===== src/rtl/product_window_stats.sv =====
// Reduces every WINDOW valid product samples to sum/max/min/mean and presents
// the result on a valid/ready port. A completion that cannot be delivered is dropped and flags overrun.
module product_window_stats #(
    parameter int WINDOW = 8,
    parameter int DATA_W = 8
) (
    input  logic                          clock,
    input  logic                          reset,
    input  logic [DATA_W-1:0]             y,
    input  logic                          y_valid,
    input  logic                          clear,
    input  logic                          out_ready,
    output logic                          out_valid,
    output logic [DATA_W+$clog2(WINDOW)-1:0] sum,
    output logic [DATA_W-1:0]             max,
    output logic [DATA_W-1:0]             min,
    output logic [DATA_W-1:0]             mean,
    output logic [$clog2(WINDOW):0]       fill,
    output logic                          overrun
);

    localparam int CNT_W = $clog2(WINDOW);
    localparam int SUM_W = DATA_W + CNT_W;
    localparam logic [CNT_W:0] LAST = (CNT_W+1)'(WINDOW - 1);

    logic [SUM_W-1:0]  acc_sum;
    logic [DATA_W-1:0] acc_max;
    logic [DATA_W-1:0] acc_min;

    logic              take;
    logic              done;
    logic [SUM_W-1:0]  nxt_sum;
    logic [DATA_W-1:0] nxt_max;
    logic [DATA_W-1:0] nxt_min;

    // Values the accumulators would hold after taking this cycle's sample.
    always_comb begin
        take    = y_valid && !clear;
        done    = take && (fill == LAST);
        nxt_sum = SUM_W'(y);
        nxt_max = y;
        nxt_min = y;
        if (fill != '0) begin
            nxt_sum = acc_sum + SUM_W'(y);
            nxt_max = (y > acc_max) ? y : acc_max;
            nxt_min = (y < acc_min) ? y : acc_min;
        end
    end

    always_ff @(posedge clock) begin
        if (!reset) begin
            acc_sum   <= '0;
            acc_max   <= '0;
            acc_min   <= '0;
            fill      <= '0;
            out_valid <= 1'b0;
            sum       <= '0;
            max       <= '0;
            min       <= '0;
            mean      <= '0;
            overrun   <= 1'b0;
        end else begin
            if (clear) begin
                acc_sum <= '0;
                acc_max <= '0;
                acc_min <= '0;
                fill    <= '0;
                overrun <= 1'b0;
            end else if (take) begin
                acc_sum <= nxt_sum;
                acc_max <= nxt_max;
                acc_min <= nxt_min;
                fill    <= done ? '0 : fill + (CNT_W+1)'(1);
            end

            if (out_valid && out_ready)
                out_valid <= 1'b0;

            // The held slot frees up on a transfer edge, so a same-edge completion may load.
            if (done) begin
                if (!out_valid || out_ready) begin
                    out_valid <= 1'b1;
                    sum       <= nxt_sum;
                    max       <= nxt_max;
                    min       <= nxt_min;
                    mean      <= nxt_sum[SUM_W-1:CNT_W];
                end else begin
                    overrun   <= 1'b1;
                end
            end
        end
    end

endmodule


===== config.mk =====
export PLATFORM = ihp-sg13g2
export DESIGN_NAME = product_window_stats
export DESIGN_NICKNAME = d
export VERILOG_FILES = /design/src/rtl/product_window_stats.sv
export SDC_FILE = /design/constraint.sdc
export NUM_CORES = 1
export LEC_CHECK = 0
export CAP_MARGIN = 0
export CORE_MARGIN = 20
export CORE_UTILIZATION = 55
export DETAILED_ROUTE_END_ITERATION = 10
export DONT_BUFFER_PORTS = 1
export MAX_ROUTING_LAYER = Metal4
export PLACE_DENSITY = 0.75
export SYNTH_ARGS = -nofsm -noshare
export SYNTH_HDL_FRONTEND = slang
export SYNTH_SLANG_ARGS = --single-unit

===== constraint.sdc =====
create_clock -name clock -period 1.6 [get_ports clock]
set_input_delay 0.4 -clock clock [delete_from_list [all_inputs] [get_ports clock]]
set_output_delay 0.4 -clock clock [all_outputs]
set_load 0.05 [all_outputs]

==> results.yml <==
placement:
  io_buffers: 0
  post-place-ws_ns: -0.05971
  place_hpwl_mm: 10.91
  gp_congestion: 0.5977
  dp.cells: 530
  place_area_um2: 7412
layout:
  nFillCells: 637
  design_area_um2: 7847
  nets: 565
  drive_gt1_frac: 0.07401
  most-common-layout-cells: "dfrbpq_1, tiehi, o21ai_1"
  num_antenna_cells: 0
  synthToLayoutAreaGrowth_pct: 11.04
  instances_no_fill: 554
logic_synthesis:
  synth.distinct_cells: 35
  synth_area_per_cell_um2: 15.04
  synth_seq_area_share: 0.4159
  ys_warn_count: 1
  synthFlopType: "dfrbpq_1"
  synth_seq_cells: 60
  synthCells: 470
  synth.cell_area_um2: 7067
clock_network:
  clockBufferDepth: 2
  cts_buffers: 17
  cts_hold_buf: 0
  cts_sinks: 60
  clk_latency_ns: 0.33
  cts_tree: "done"
  cts.clk_slew.worst_paths_ns: 0.03
  ctsHtreeMaxLevel: 4
  cts_root_buf: "buf_4"
sta:
  clock.fmax_ghz: 0.6543
  relSlewSlack: 0.8079
  fin_ws_ns: 0.07157
  setup_viol: 0
  fin_crit_sh: 0.9553
  period_needed_ns: 1.528
  fin_worst_skew_ns: 0.004098
  fanout_violations: 1
  worst_slew_pin_slew_ns: 0.4816
  slew_viol_final: 0
  whs_ns: 0.1460
  hold_violations: 0
global_route:
  grtUsageTotal: 0.1157
  antenna_found_initial: 0
  grt_pass1_wl_mm: 22.18
  overflow: 0
  grt_pass1_vias: 3409
  grt_max_degree: 32
setup_path:
  worstSetupPathType: "register to register"
  crit_path_start_kind: "register"
  crit_required_ns: 1.82
  reg2reg_setup_slack_ns: 0.07
  worstPathArrival_ns: 1.74
  r2r_cells: 7
  r2r_start: "acc_sum[1]"
  crit_fanout: 6
  r2r_end: "acc_sum[10]"
  cp-end-kind: "register"
pwr:
  netSwitchingFraction: 0.1710
  clockPowerShare: 0.341
  p_seq_frac: 0.589
  switching_power_uw: 602.1
  p_leak_nw: 320.3
  comb_power_share: 0.070
  total_power_mw: 3.521
  intPower_mw: 2.918
  power_density_nw_per_um2: 448.6
  max-vdd-ir-drop_mv: 4.528
floorplan:
  core_area_um2: 12370
  taps: 0
  start_util: 0.5715
  dieHeight_um: 153.4
  row_count: 29
  die_x_um: 153.4
  die_area_um2: 23520
  pin_count: 54
route:
  drtAntennaViolNets: 0
  num_vias: 3419
  wl_per_cell_um: 25.58
  routed_wirelength_mm: 14.17
  vias_per_cell: 6.171
  initialDrtViolationCount: 269
  drc: 0
  firstDrtPassIters: 4
run_status:
  failed_checks: "max-fanout violations"
  outcome: "finished, violations left"
worst_hold_path:
  holdPathStages: 1
  min_to: "acc_sum[4]"
  hold_path_class: "input port to register"
  worstHoldStart: "y_valid"
run:
  maxCapViolations: 0
-- synthesized netlist by cell type (all sizes together), types with 8 or more instances --
library cell | number | area [µm²]
dfrbpq | 60 | 2939
o21ai | 52 | 471.7
buf | 51 | 526.2
nor2 | 39 | 283.0
nand2 | 32 | 232.2
a21oi | 29 | 268.5
mux2 | 28 | 511.7
inv | 24 | 130.6
and2 | 23 | 208.7
nor3 | 20 | 210.5
nor2b | 15 | 136.1
nor4 | 14 | 174.2
nand2b | 13 | 117.9
xnor2 | 10 | 145.2
a221oi | 9 | 130.6
nand3 | 9 | 81.65
nand4 | 9 | 97.98
a22oi | 8 | 86.79
-- repair_timing --
item	4_1_cts	5_1_grt
hold endpoints to repair	0	0
gates resized for setup	0	0
setup buffers	0	3
setup endpoints to repair	0	2
-- layout make-up --
class	instances	area [µm²]	area share
Clock buffer	17	391.9	0.04994
Clock inverter	4	21.77	0.002775
Inverter	24	130.6	0.01665
Multi-Input combinational cell	334	3464	0.4414
Sequential cell	60	2939	0.3746
Tie cell	60	435.5	0.05549
Timing Repair Buffer	55	464.5	0.05919
-- power groups by stage --
stage               Clock, mW  Sequential (mW)  Combinational [mW]
floorplan                   0             2.09               0.218
global placement            0             2.09               0.232
detailed placement          0             2.09               0.238
CTS                      1.22             2.07               0.239
global route             1.29             2.07               0.269
finish                   1.20             2.07               0.246
-- worst max-delay path, stage by stage, from the launching register on --
cell and delay, ns:
dfrbpq_1 0.22, a22oi_1 0.11, o21ai_1 0.26, a221oi_1 0.20, nor4_1 0.23, nor3_2 0.10
nor3_1 0.12, mux2_1 0.19
-- logic make-up (layout without fill, tap and decap cells) --
family / Yosys count / in the layout / share of synthesized area
buf+inv: 75 / 100 / 0.09294
xor+xnor: 13 / 13 / 0.02670
flops: 60 / 60 / 0.4159
mux: 28 / 28 / 0.07240
simple gates: 191 / 191 / 0.2480
compound gates: 102 / 102 / 0.1430
other cells: 1 / 60 / 0.001027
-- sequential cells by signal, indices dropped and copies added, names as in the netlist --
name       cells
acc_max        8
fill           4
out_valid      1
min            8
sum           11
overrun        1
max            8
acc_min        8
acc_sum       11
-- worst max path at each step --
stage / startpoint / end / cells after the start
4_1_cts: acc_sum[1] / acc_sum[10] / 7
3_5_place_dp: y[1] / acc_sum[10] / 7
2_1_floorplan: y[0] / sum[7] / 10
6_report: acc_sum[1] / acc_sum[10] / 7
5_1_grt: acc_sum[1] / acc_sum[9] / 8
3_3_place_gp: y[1] / acc_sum[10] / 7
-- per-stage QoR --
| step | utilization | TNS, ns |
|---|---|---|
| global route | 0.6346 | -0.006973 |
| CTS | 0.6329 | 0 |
| finish | 0.6346 | 0 |
| global placement | 0.5994 | -0.07963 |
| floorplan | - | -0.06758 |
| detailed placement | 0.5994 | -0.3618 |
-- routing by layer --
metal	vias up	routed length (µm)	share of wire	track usage
Metal5	-	0	0	-
Metal2	1519	6902	0.49	0.2052
Metal1	1766	-	-	-
Metal4	0	841	0.059	0.002136
Metal3	134	6426	0.45	0.1341
Note: power is estimated with default switching activity, not from simulation.
